File: config.mk
export PLATFORM = asap7
export DESIGN_NAME = alu_arbiter
export DESIGN_NICKNAME = d
export VERILOG_FILES = /design/src/rtl/alu_arbiter.sv
export SDC_FILE = /design/constraint.sdc
export NUM_CORES = 1
export LEC_CHECK = 0
export CORE_ASPECT_RATIO = 1.25
export CORE_UTILIZATION = 50
export CORNER = BC
export DETAILED_ROUTE_END_ITERATION = 8
export DONT_BUFFER_PORTS = 1
export PLACE_DENSITY_LB_ADDON = 0.12
export SETUP_SLACK_MARGIN = 2.0
export SLEW_MARGIN = 30
export SYNTH_ARGS = -nofsm -noshare
export SYNTH_HDL_FRONTEND = slang
export SYNTH_SLANG_ARGS = --single-unit
File: constraint.sdc
# times in ps, capacitances in fF
create_clock -name clk -period 220 [get_ports clk]
set_clock_uncertainty 10 [all_clocks]
set_input_delay 22 -clock clk [delete_from_list [all_inputs] [get_ports clk]]
set_output_delay 22 -clock clk [all_outputs]
set_load 3 [all_outputs]
File: src/rtl/alu_arbiter.sv
// Round-robin two-port scheduler in front of a shared 32-bit ALU.
// S1 registers the granted operands into the ALU, and S2 holds one response slot per requester.
module alu_arbiter #(
   parameter int unsigned DW = 32,
   parameter int unsigned CW = 6
) (
   input  logic          clk,
   input  logic          reset,
   input  logic          req0_valid,
   output logic          req0_ready,
   input  logic [CW-1:0] req0_ctl,
   input  logic [DW-1:0] req0_a,
   input  logic [DW-1:0] req0_b,
   input  logic          req1_valid,
   output logic          req1_ready,
   input  logic [CW-1:0] req1_ctl,
   input  logic [DW-1:0] req1_a,
   input  logic [DW-1:0] req1_b,
   output logic          rsp0_valid,
   input  logic          rsp0_ready,
   output logic [DW-1:0] rsp0_data,
   output logic          rsp0_zero,
   output logic          rsp1_valid,
   input  logic          rsp1_ready,
   output logic [DW-1:0] rsp1_data,
   output logic          rsp1_zero,
   output logic [CW-1:0] alu_ctl,
   output logic [DW-1:0] alu_a,
   output logic [DW-1:0] alu_b,
   input  logic [DW-1:0] alu_out,
   input  logic          alu_zero
);

   logic s1_valid;
   logic s1_id;
   logic last_grant;
   logic elig0, elig1;
   logic grant0, grant1;

   // A port is blocked while its op sits in S1 or while its slot is full and not draining
   always_comb begin
      elig0  = req0_valid && !(s1_valid && !s1_id) && (!rsp0_valid || rsp0_ready);
      elig1  = req1_valid && !(s1_valid &&  s1_id) && (!rsp1_valid || rsp1_ready);
      grant0 = 1'b0;
      grant1 = 1'b0;
      if (!reset) begin
         if (elig0 && elig1) begin
            grant0 = last_grant;
            grant1 = !last_grant;
         end else begin
            grant0 = elig0;
            grant1 = elig1;
         end
      end
   end

   assign req0_ready = grant0;
   assign req1_ready = grant1;

   // S1: ALU input stage
   always_ff @(posedge clk) begin
      if (reset) begin
         s1_valid   <= 1'b0;
         s1_id      <= 1'b0;
         alu_ctl    <= '0;
         alu_a      <= '0;
         alu_b      <= '0;
         last_grant <= 1'b1;
      end else begin
         s1_valid <= grant0 || grant1;
         if (grant0 || grant1) begin
            s1_id      <= grant1;
            last_grant <= grant1;
            alu_ctl    <= grant1 ? req1_ctl : req0_ctl;
            alu_a      <= grant1 ? req1_a   : req0_a;
            alu_b      <= grant1 ? req1_b   : req0_b;
         end
      end
   end

   // S2: response slots; a refill on the same edge takes priority over a drain
   always_ff @(posedge clk) begin
      if (reset) begin
         rsp0_valid <= 1'b0;
         rsp0_data  <= '0;
         rsp0_zero  <= 1'b0;
         rsp1_valid <= 1'b0;
         rsp1_data  <= '0;
         rsp1_zero  <= 1'b0;
      end else begin
         if (s1_valid && !s1_id) begin
            rsp0_valid <= 1'b1;
            rsp0_data  <= alu_out;
            rsp0_zero  <= alu_zero;
         end else if (rsp0_ready) begin
            rsp0_valid <= 1'b0;
         end
         if (s1_valid && s1_id) begin
            rsp1_valid <= 1'b1;
            rsp1_data  <= alu_out;
            rsp1_zero  <= alu_zero;
         end else if (rsp1_ready) begin
            rsp1_valid <= 1'b0;
         end
      end
   end

endmodule

# After elaboration in Yosys (flattened, before gate mapping)
# Index checks and enable logic that the tools add are counted.
# W data, S select, Z words.
# totals
regBits	141
input_bits	179
out_inout_bits	140
elab_cells	41
# op_classes
n_mux	11
n_reduce_logical	18
# op_table
cell	n
$mux W32	2
$mux W1	8
$logic_and A1 B1 Y1	7
$logic_not A1 Y1	6
$mux W6	1
$reduce_bool A2 Y1	2
$logic_or A1 B1 Y1	3

# Logic depth before layout (Yosys ltp)
# Gate-level depths: netlist of the first run.
# logic_depth
ltp_word	9
ltp_mapped	9
ltp_nobuf	6

# Least setup slack after synthesis of the first run
# Ideal clock, no wire load.
# synth_path
kind	register -> register
start	register rsp0_valid
end	register alu_a[0]
setup_time_ps	13.2
arrival_time_ps	185.7
required_ps	196.8
path_slack_ps	11.1
path_stages_with_launch	10
n_path_buf	4
synth_period_minus_slack_ps	208.9
cell_sequence	DFFHQNx1 OR2x2 OA211x2 BUFx6f AO21x1 BUFx4f BUFx12f BUFx6f OA21x2 AOI221x1
# synth_via
elab_chain_cells	7
word_cells_on_any_way	10
classes_between	5 x mux; 5 x reduce/logical
# synth_lines
item	line	source
start, declared	19	output logic rsp0_valid,
start signal, assigned	84	rsp0_valid <= 1'b0;
start signal, assigned	92	rsp0_valid <= 1'b1;
start signal, assigned	96	rsp0_valid <= 1'b0;
$logic_not A1 Y1 *	42	elig0 = req0_valid && !(s1_valid && !s1_id) && (!rsp0_valid || rsp0_ready);
$logic_or A1 B1 Y1 *	42	
$logic_and A1 B1 Y1 *	42	
$logic_and A1 B1 Y1	47	if (elig0 && elig1) begin
$mux W1	47	
$mux W1	46	if (!reset) begin
$mux W32 or $logic_or A1 B1 Y1 (tied branches)	75, 71	
end signal, assigned	75	alu_a <= grant1 ? req1_a : req0_a;
end, declared	28	output logic [DW-1:0] alu_a,
# Every way passes the cells marked *; elsewhere a longest branch is shown, timed or not.
# A chain may end at the register's enable or synchronous reset.

# Worst setup path after layout of the first run
# layout_path
start	register rsp0_valid
end	register alu_a[28]
# The elaborated chain is that of the path after synthesis.

==> flow_metrics.py, run 1 <==
metrics = {
    "logic_synthesis": {
        "synth-simple-area-share": 0.0981,
        "synth_comb_area_leader": "compound AO/OA/AOI/OAI gates",
        "synth-xor-area-share": 0,
        "syn-cell-area_um2": 99.0,
        "synth-compound-area-share": 0.335,
        "yosysTopAreaCell": "DFFHQNx1",
        "synth_seq_cells": 141,
        "syn_inst": 778,
        "yosysSeqAreaShare": 0.415,
        "syn_avg_cell_area_um2": 0.127,
        "yosysWarningCount": 1,
        "yosys-top-cells-area": "DFFHQNx1 42%, AOI221x1 14%, INVx1 9.5%",
        "synth_nets": 957,
        "ys_types": 20,
        "synthAdderAreaFrac": 0,
        "yosys.area.top_type_share": 0.415,
    },
    "worst_setup_path": {
        "worstPathMaxFanout": 30,
        "rr_worst_depth": 7,
        "worstSetupPathType": "flop to flop",
        "crit_path_start_kind": "flop",
        "r2r_end": "alu_a[28]",
        "worstSetupEndpointType": "flop",
        "worstPathCellList": "OR2x2 -> OA211x2 -> AO21x2 -> BUFx3 -> BUFx12f -> OA21x2 -> AOI221x1",
        "cp_slowest_cell": "DFFHQNx1",
        "crit_required_ps": 257,
        "r2r_slack_ps": -9,
        "slowest_delay_ps": 38,
        "r2r-start": "rsp0_valid",
        "crit_arrival_ps": 266,
    },
    "finish": {
        "stdcell_area_um2": 137,
        "final_common_cell": "BUFx2",
        "drive_gt1_frac": 0.514,
        "n_fill_cell": 826,
        "syn_to_final_growth_pct": 38.5,
        "fin_util": 0.711,
        "layout_common_cells": "392 x BUFx2, 213 x INVx1, 141 x DFFHQNx1",
        "antenna_cells": 0,
        "finalNetCount": 1333,
    },
    "drt": {
        "wl_m2_um": 843,
        "wl_mm": 2.71,
        "vias": 8542,
        "m3WireLength_mm": 1.33,
        "vias_per_cell": 6.67,
        "drtIter0Drc": 203,
        "dr.pass1.iters": 4,
        "wl_m4_um": 350,
        "drc": 0,
        "wl_per_cell_um": 2.12,
        "ant_nets": 0,
    },
    "placed_design": {
        "dpl_cell_area_um2": 99.0,
        "finalWeightedCongestion": 0.585,
        "portBuffers": 0,
        "hpwlAfterDp_mm": 1.61,
    },
    "power": {
        "fin_total_pwr_w": 0.00310,
        "ir_worst_vdd_mv": 6.97,
        "p_per_area_mw_per_mm2": 22600,
        "p_leak_nw": 78.3,
    },
    "clock_network": {
        "tritoncts": "done",
        "cts_buffers": 17,
        "ctsHtreeMaxLevel": 4,
        "clk_pin_slew_ps": 13,
        "insertion_delay_ps": 62,
        "clk_path_buf_depth": 2,
        "clkSinkCount": 141,
        "root_buffer": "BUFx4",
    },
    "global_routing": {
        "overflow": 0,
        "grt_pass1_wl_mm": 3.65,
        "first_global_vias": 7376,
        "grtUsageTotal": 0.109,
        "grt_max_degree": 73,
    },
    "floorplanning": {
        "die_area_um2": 259,
        "start_util": 0.513,
        "die_y_um": 17.7,
        "rows": 57,
        "die_w_um": 14.6,
        "ios": 319,
        "core-area_um2": 193,
    },
    "flow_run": {
        "drv_cap": 0,
    },
    "hold_path": {
        "hp-class": "input pin to flop",
        "hold_end": "alu_a[19]",
        "worstHoldStart": "req0_a[19]",
        "whs_path_depth": 3,
    },
    "timing": {
        "rsz0062_at_grt": "true",
        "setup_tns_ps": -83.8,
        "worstMarginPinSlew_ps": 126,
        "maxSlewViolCount": 0,
        "setup_viol": 20,
        "worst_slack_ps": -8.71,
        "period_needed_ps": 229,
        "hold_ws_ps": -33.5,
        "hold_violations": 77,
        "finalCritPeriodShare": 1.04,
        "max_freq_mhz": 4370,
        "maxSlewHeadroom": 0.608,
    },
    "status": {
        "violations": "negative hold slack, negative setup slack",
        "status": "finished with violations",
    },
}
[cells by family after synthesis]
group | after synthesis
AOI/OAI and AO/OA | 248
buffers and inverters | 278
and+or+nand+nor | 111
DFF | 141
[how the worst max path moves through the flow]
stage / endpoint / start / depth (start not counted)
floorplan: alu_a[0] / rsp0_valid / 9
global placement: alu_a[14] / rsp0_valid / 6
detailed placement: alu_a[14] / rsp0_valid / 6
CTS: req1_ready / rsp0_valid / 5
global route: req1_ready / rsp0_valid / 5
finish: alu_a[28] / rsp0_valid / 7
[through the flow]
stage                     setup slack, ps  std cells
final                               -8.71       1281
after global routing                -15.5       1281
after CTS                           -7.15       1062
after detailed placement             6.28        845
after global placement               9.60        845
after floorplan                      11.1        778
[layer usage]
layer,vias to the layer above,GRT usage,share of wire
M1,3277,-,-
M2,4356,0.215,0.31
M3,706,0.205,0.49
M4,203,0.0608,0.13
M5,0,0.0613,0.070
M6,0,0,0
M7,-,0,0
[state kept, by name (all words and copies together), names as in the netlist]
name / flops
s1_id: 1
s1_valid: 1
alu_ctl: 6
rsp1_valid: 1
alu_a: 32
last_grant: 1
rsp0_zero: 1
rsp1_zero: 1
alu_b: 32
rsp0_valid: 1
rsp0_data: 32
rsp1_data: 32
[Yosys cell counts, drive strengths merged]
cell type and number:
OR2 2, NAND2 105, DFFHQN 141, INV 215
BUF 63, AOI21 1, OAI22 1, AND2 3
NOR2 1, OA211 67, OA221 1, AO21 34
OAI21 2, AOI221 70, OA21 72
[report_power, final]
group / switching (W) / internal (W)
clock network: 0.000426 / 0.000837
registers: 0.0000532 / 0.00109
logic: 0.000360 / 0.000335
[repair_timing]
item	4_1_cts	5_1_grt
setup endpoints to repair	2	84
endpoints found under the hold margin	140	107
setup buffers	6	4
cloned	2	1
hold buffers	178	214
pin swaps	6	3
[worst max-delay path: cells and delay by family, from the launching register on]
family | cells | cell delay (ps)
compound gates | 4 | 89
buf+inv | 2 | 42
flops | 1 | 38
simple gates | 1 | 19
[final cells by class]
cell class	count	area (µm²)	area share
Multi-Input combinational cell	359	42.9	0.313
Sequential cell	141	41.1	0.300
Timing Repair Buffer	420	33.2	0.242
Inverter	215	9.48	0.0691
Clock buffer	27	6.33	0.0462
Tap cell	114	3.32	0.0242
Clock inverter	5	0.714	0.00521
Note: power is estimated with default switching activity, not from simulation.
==> run 2: changes to the inputs <==
--- a/config.mk
+++ b/config.mk
@@ -6,7 +6,7 @@
 export NUM_CORES = 1
 export LEC_CHECK = 0
 export CORE_ASPECT_RATIO = 1.25
-export CORE_UTILIZATION = 50
+export CORE_UTILIZATION = 63
 export CORNER = BC
 export DETAILED_ROUTE_END_ITERATION = 8
 export DONT_BUFFER_PORTS = 1
==> flow_metrics.py, run 2 (synthesis gave the netlist of run 1 again) <==
metrics = {
    "worst_setup_path": {
        "crit_arrival_ps": 193,
        "worstSetupPathType": "flop to primary output",
        "r2r_slack_ps": 0.5,
        "crit_path_start_kind": "flop",
        "rr_worst_depth": 7,
        "worstSetupEndpointType": "primary output",
        "crit_required_ps": 188,
        "worstPathMaxFanout": 3,
    },
    "clock_network": {
        "tritoncts": "done",
        "ctsHtreeMaxLevel": 4,
        "cts_buffers": 17,
        "clk_path_buf_depth": 2,
        "insertion_delay_ps": 61,
        "clkSinkCount": 141,
        "clk_pin_slew_ps": 13,
        "root_buffer": "BUFx4",
    },
    "power": {
        "switching_share": 0.277,
        "intPower_w": 0.00224,
        "power.switching_w": 0.000859,
        "p_clk_frac": 0.400,
        "p_seq_frac": 0.369,
        "p_leak_nw": 79.7,
        "ir_worst_vdd_mv": 18.1,
        "power_frac_comb": 0.231,
        "p_per_area_mw_per_mm2": 22600,
    },
    "drt": {
        "drtIter0Drc": 136,
        "ant_nets": 0,
        "vias": 9121,
        "wl_per_cell_um": 2.38,
        "wl_mm": 3.04,
        "drc": 0,
        "dr.pass1.iters": 6,
        "vias_per_cell": 7.14,
    },
    "timing": {
        "worstMarginPinSlew_ps": 155,
        "hold_ws_ps": -31.3,
        "maxSlewHeadroom": 0.515,
        "setup_viol": 1,
        "hold_violations": 75,
        "maxSlewViolCount": 0,
        "max_freq_mhz": 4440,
        "rsz0062_at_grt": "true",
        "setup_tns_ps": -5.18,
        "finalCritPeriodShare": 1.02,
        "worst_slack_ps": -5.18,
        "period_needed_ps": 225,
    },
    "floorplanning": {
        "die_w_um": 13.2,
        "start_util": 0.643,
        "die_y_um": 16.0,
        "ios": 319,
        "die_area_um2": 212,
        "rows": 51,
        "core-area_um2": 154,
    },
    "global_routing": {
        "first_global_vias": 7552,
        "grt_pass1_wl_mm": 3.79,
        "grtUsageTotal": 0.138,
        "overflow": 0,
        "grt_max_degree": 73,
    },
    "finish": {
        "antenna_cells": 0,
        "stdcell_area_um2": 137,
        "n_fill_cell": 460,
        "drive_gt1_frac": 0.518,
        "final_common_cell": "BUFx2",
        "syn_to_final_growth_pct": 38.8,
        "fin_util": 0.892,
        "layout_common_cells": "391 x BUFx2, 212 x INVx1, 141 x DFFHQNx1",
        "finalNetCount": 1342,
        "instances_no_fill": 1277,
    },
    "hold_path": {
        "hp-class": "input pin to flop",
        "whs_path_depth": 3,
    },
    "placed_design": {
        "finalWeightedCongestion": 0.561,
        "portBuffers": 0,
        "place_inst": 836,
        "dpl_cell_area_um2": 99.1,
        "hpwlAfterDp_mm": 1.61,
    },
    "status": {
        "violations": "negative hold slack, negative setup slack",
        "status": "finished with violations",
    },
    "flow_run": {
        "drv_cap": 0,
    },
}
[run 2: final timing paths]
kind / startpoint / to
hold reg to reg: alu_a[2] / alu_a[2]
setup / recovery: rsp0_valid / req1_ready
setup reg to reg: rsp0_valid / alu_b[31]
hold / removal: req0_a[20] / alu_a[20]
[run 2: area by class of cell]
type / instances / area (µm²) / share of cell area
clock inverter: 6 / 0.787 / 0.00573
tap: 102 / 2.97 / 0.0217
timing repair buffer: 429 / 34.0 / 0.248
inverter: 215 / 9.48 / 0.0690
multi-input combinational: 359 / 42.9 / 0.313
clock buffer: 25 / 6.05 / 0.0441
sequential: 141 / 41.1 / 0.299
[run 2: per-stage QoR]
| step | worst slack, ps | total power, W | hold slack [ps] |
|---|---|---|---|
| final | -5.18 | 0.00310 | -31.3 |
| after global routing | -12.1 | 0.00315 | -34.0 |
| after CTS | -4.71 | 0.00296 | -45.5 |
| after detailed placement | 12.6 | 0.00164 | 14.8 |
| after global placement | 13.6 | 0.00163 | 14.8 |
| after floorplan | 11.1 | 0.00162 | 20.0 |
[run 2: critical path, stage by stage (launching register included)]
cell and delay (ps):
DFFHQNx1 37, OR2x2 19, OA211x2 28, AO21x2 25
BUFx12f 16, INVx4 6
[run 2: power groups by stage]
stage               Combinational [W]  Sequential [W]  Clock (W)
finish                       0.000715         0.00114    0.00124
global route                 0.000737         0.00114    0.00127
CTS                          0.000585         0.00114    0.00124
detailed placement           0.000475         0.00117          0
global placement             0.000467         0.00117          0
floorplan                    0.000459         0.00116          0
[run 2: what timing repair did]
item	CTS	global route
endpoints found under the hold margin	140	106
pin swaps	30	14
cloned	2	4
setup endpoints to repair	2	72
setup buffers	9	3
hold buffers	178	214
[run 2: metal layers]
layer  part of all wire  vias to the layer above  wire length [µm]  global-route usage
M1                    -                     3294                 -                   -
M2                 0.28                     4627               852               0.256
M3                 0.51                      983              1560               0.279
M4                 0.14                      213               419              0.0750
M5                0.066                        2               200              0.0648
M6              0.00033                        2                 1                   0
M7              0.00099                        -                 3                   0
==> run 3: changes to the inputs <==
--- a/config.mk
+++ b/config.mk
@@ -8,6 +8,7 @@
 export CORE_ASPECT_RATIO = 1.25
 export CORE_UTILIZATION = 63
 export CORNER = BC
+export CTS_BUF_LIST = BUFx16f_ASAP7_75t_R
 export DETAILED_ROUTE_END_ITERATION = 8
 export DONT_BUFFER_PORTS = 1
 export PLACE_DENSITY_LB_ADDON = 0.12
==> flow_metrics.py, run 3 (synthesis gave the netlist of run 1 again) <==
metrics = {
    "timing": {
        "worstMarginPinSlew_ps": 70.2,
        "setup_tns_ps": 0,
        "max_freq_mhz": 4620,
        "period_needed_ps": 217,
        "setup_viol": 0,
        "maxSlewHeadroom": 0.781,
        "hold_ws_ps": -31.8,
        "hold_violations": 70,
        "maxSlewViolCount": 0,
        "finalCritPeriodShare": 0.985,
        "worst_slack_ps": 3.33,
        "rsz0062_at_grt": "true",
    },
    "worst_setup_path": {
        "slowest_delay_ps": 37,
        "rr_worst_depth": 8,
        "worstPathMaxFanout": 8,
        "crit_required_ps": 241,
        "cp_slowest_cell": "DFFHQNx1",
        "r2r_end": "alu_b[22]",
        "r2r_slack_ps": 3,
        "worstPathCellList": "OR2x2 -> OA211x2 -> AO21x2 -> BUFx6f -> BUFx6f -> BUFx16f -> OA21x2 -> AOI221x1",
        "crit_path_start_kind": "flop",
        "crit_arrival_ps": 238,
        "r2r-start": "rsp0_valid",
        "worstSetupEndpointType": "flop",
        "worstSetupPathType": "flop to flop",
        "critPathMostFrequentCell": "BUFx6f",
    },
    "power": {
        "intPower_w": 0.00225,
        "fin_total_pwr_w": 0.00310,
        "power_frac_comb": 0.190,
        "p_seq_frac": 0.368,
        "p_clk_frac": 0.442,
        "switching_share": 0.275,
        "power.switching_w": 0.000853,
        "ir_worst_vdd_mv": 19.5,
        "p_leak_nw": 70.8,
        "p_per_area_mw_per_mm2": 25400,
    },
    "floorplanning": {
        "start_util": 0.643,
        "die_area_um2": 212,
        "die_y_um": 16.0,
        "ios": 319,
        "core-area_um2": 154,
        "die_w_um": 13.2,
        "rows": 51,
    },
    "flow_run": {
        "drv_cap": 0,
    },
    "finish": {
        "n_fill_cell": 649,
        "stdcell_area_um2": 122,
        "seqCellArea_um2": 41.1,
        "finalNetCount": 1120,
        "fin_util": 0.793,
        "final_common_cell": "INVx1",
        "syn_to_final_growth_pct": 23.3,
        "layout_common_cells": "213 x INVx1, 171 x BUFx2, 141 x DFFHQNx1",
        "drive_gt1_frac": 0.405,
        "antenna_cells": 0,
        "multi_input_area_um2": 42.9,
    },
    "clock_network": {
        "tritoncts": "done",
        "root_buffer": "BUFx16f",
        "clk_path_buf_depth": 2,
        "cts_buffers": 17,
        "insertion_delay_ps": 45,
        "clkSinkCount": 141,
        "ctsHtreeMaxLevel": 4,
        "clk_pin_slew_ps": 10,
    },
    "placed_design": {
        "dpl_cell_area_um2": 99.1,
        "pre_cts_ws_ps": 12.6,
        "portBuffers": 0,
        "finalWeightedCongestion": 0.561,
        "hpwlAfterDp_mm": 1.61,
    },
    "drt": {
        "wl_mm": 2.51,
        "drc": 0,
        "vias_per_cell": 7.28,
        "ant_nets": 0,
        "drtIter0Drc": 175,
        "dr.pass1.iters": 3,
        "wl_per_cell_um": 2.38,
        "vias": 7677,
    },
    "status": {
        "violations": "negative hold slack",
        "status": "finished with violations",
    },
    "global_routing": {
        "overflow": 0,
        "grt_pass1_wl_mm": 3.69,
        "first_global_vias": 7372,
        "grt_max_degree": 74,
        "grtUsageTotal": 0.135,
    },
    "hold_path": {
        "hold_end": "alu_a[12]",
        "hp-class": "input pin to flop",
        "whs_path_depth": 1,
        "worstHoldStart": "reset",
    },
}
-- run 3: cell count changes in the layout (fill, tap and decap cells not counted), sizes merged --
cell  change
BUF     -226
INV       +4
-- run 3: per-stage QoR --
step	hold WS, ps	instances
final	-31.8	1055
after global routing	-35.9	1055
after CTS	-36.5	1007
after detailed placement	14.8	836
after global placement	14.8	836
after floorplan	20.0	778
-- run 3: critical path: cells and delay by family, from the launching register on --
kind	cells	cell delay, ps
AND/OR/NAND/NOR	1	20
flip-flops	1	37
AO/OA/AOI/OAI	4	83
buffers and inverters	3	50
-- run 3: layer usage --
metal	wire, µm	track usage	vias up
M3	1220	0.267	676
M2	762	0.249	3950
M6	0	0	0
M4	340	0.0782	201
M5	189	0.0690	0
M7	0	0	-
M1	-	-	2850
-- run 3: area by class of cell --
| cell class | instances | area share |
|---|---|---|
| flip-flops and latches | 141 | 0.337 |
| well taps | 102 | 0.0244 |
| repair buffers | 207 | 0.146 |
| clock buffers | 21 | 0.0552 |
| multi-input cells | 359 | 0.351 |
| inverters | 215 | 0.0776 |
| clock inverters | 10 | 0.00836 |
-- run 3: how the worst max path moves through the flow --
stage | end | startpoint | cells after the start | slack (ps)
after floorplan | alu_a[0] | rsp0_valid | 9 | 11
after global placement | alu_a[14] | rsp0_valid | 6 | 14
after detailed placement | alu_a[5] | rsp0_valid | 6 | 13
after CTS | alu_a[28] | rsp0_valid | 7 | -2
after global routing | alu_b[22] | rsp0_valid | 8 | -0.7
final | alu_b[22] | rsp0_valid | 8 | 3
-- run 3: what timing repair did --
item | 4_1_cts | 5_1_grt
hold buffers | 137 | 34
cloned | 1 | 6
setup endpoints to repair | 1 | 54
pin swaps | 37 | 17
gates resized for setup | 5 | 11
setup buffers | 2 | 9
endpoints found under the hold margin | 139 | 76
-- run 3: power by group through the flow --
| stage | Sequential, W | Combinational [W] | Clock [W] |
|---|---|---|---|
| after floorplan | 0.00116 | 0.000459 | 0 |
| after global placement | 0.00117 | 0.000467 | 0 |
| after detailed placement | 0.00117 | 0.000475 | 0 |
| after CTS | 0.00114 | 0.000543 | 0.00137 |
| after global routing | 0.00115 | 0.000611 | 0.00141 |
| final | 0.00114 | 0.000590 | 0.00137 |
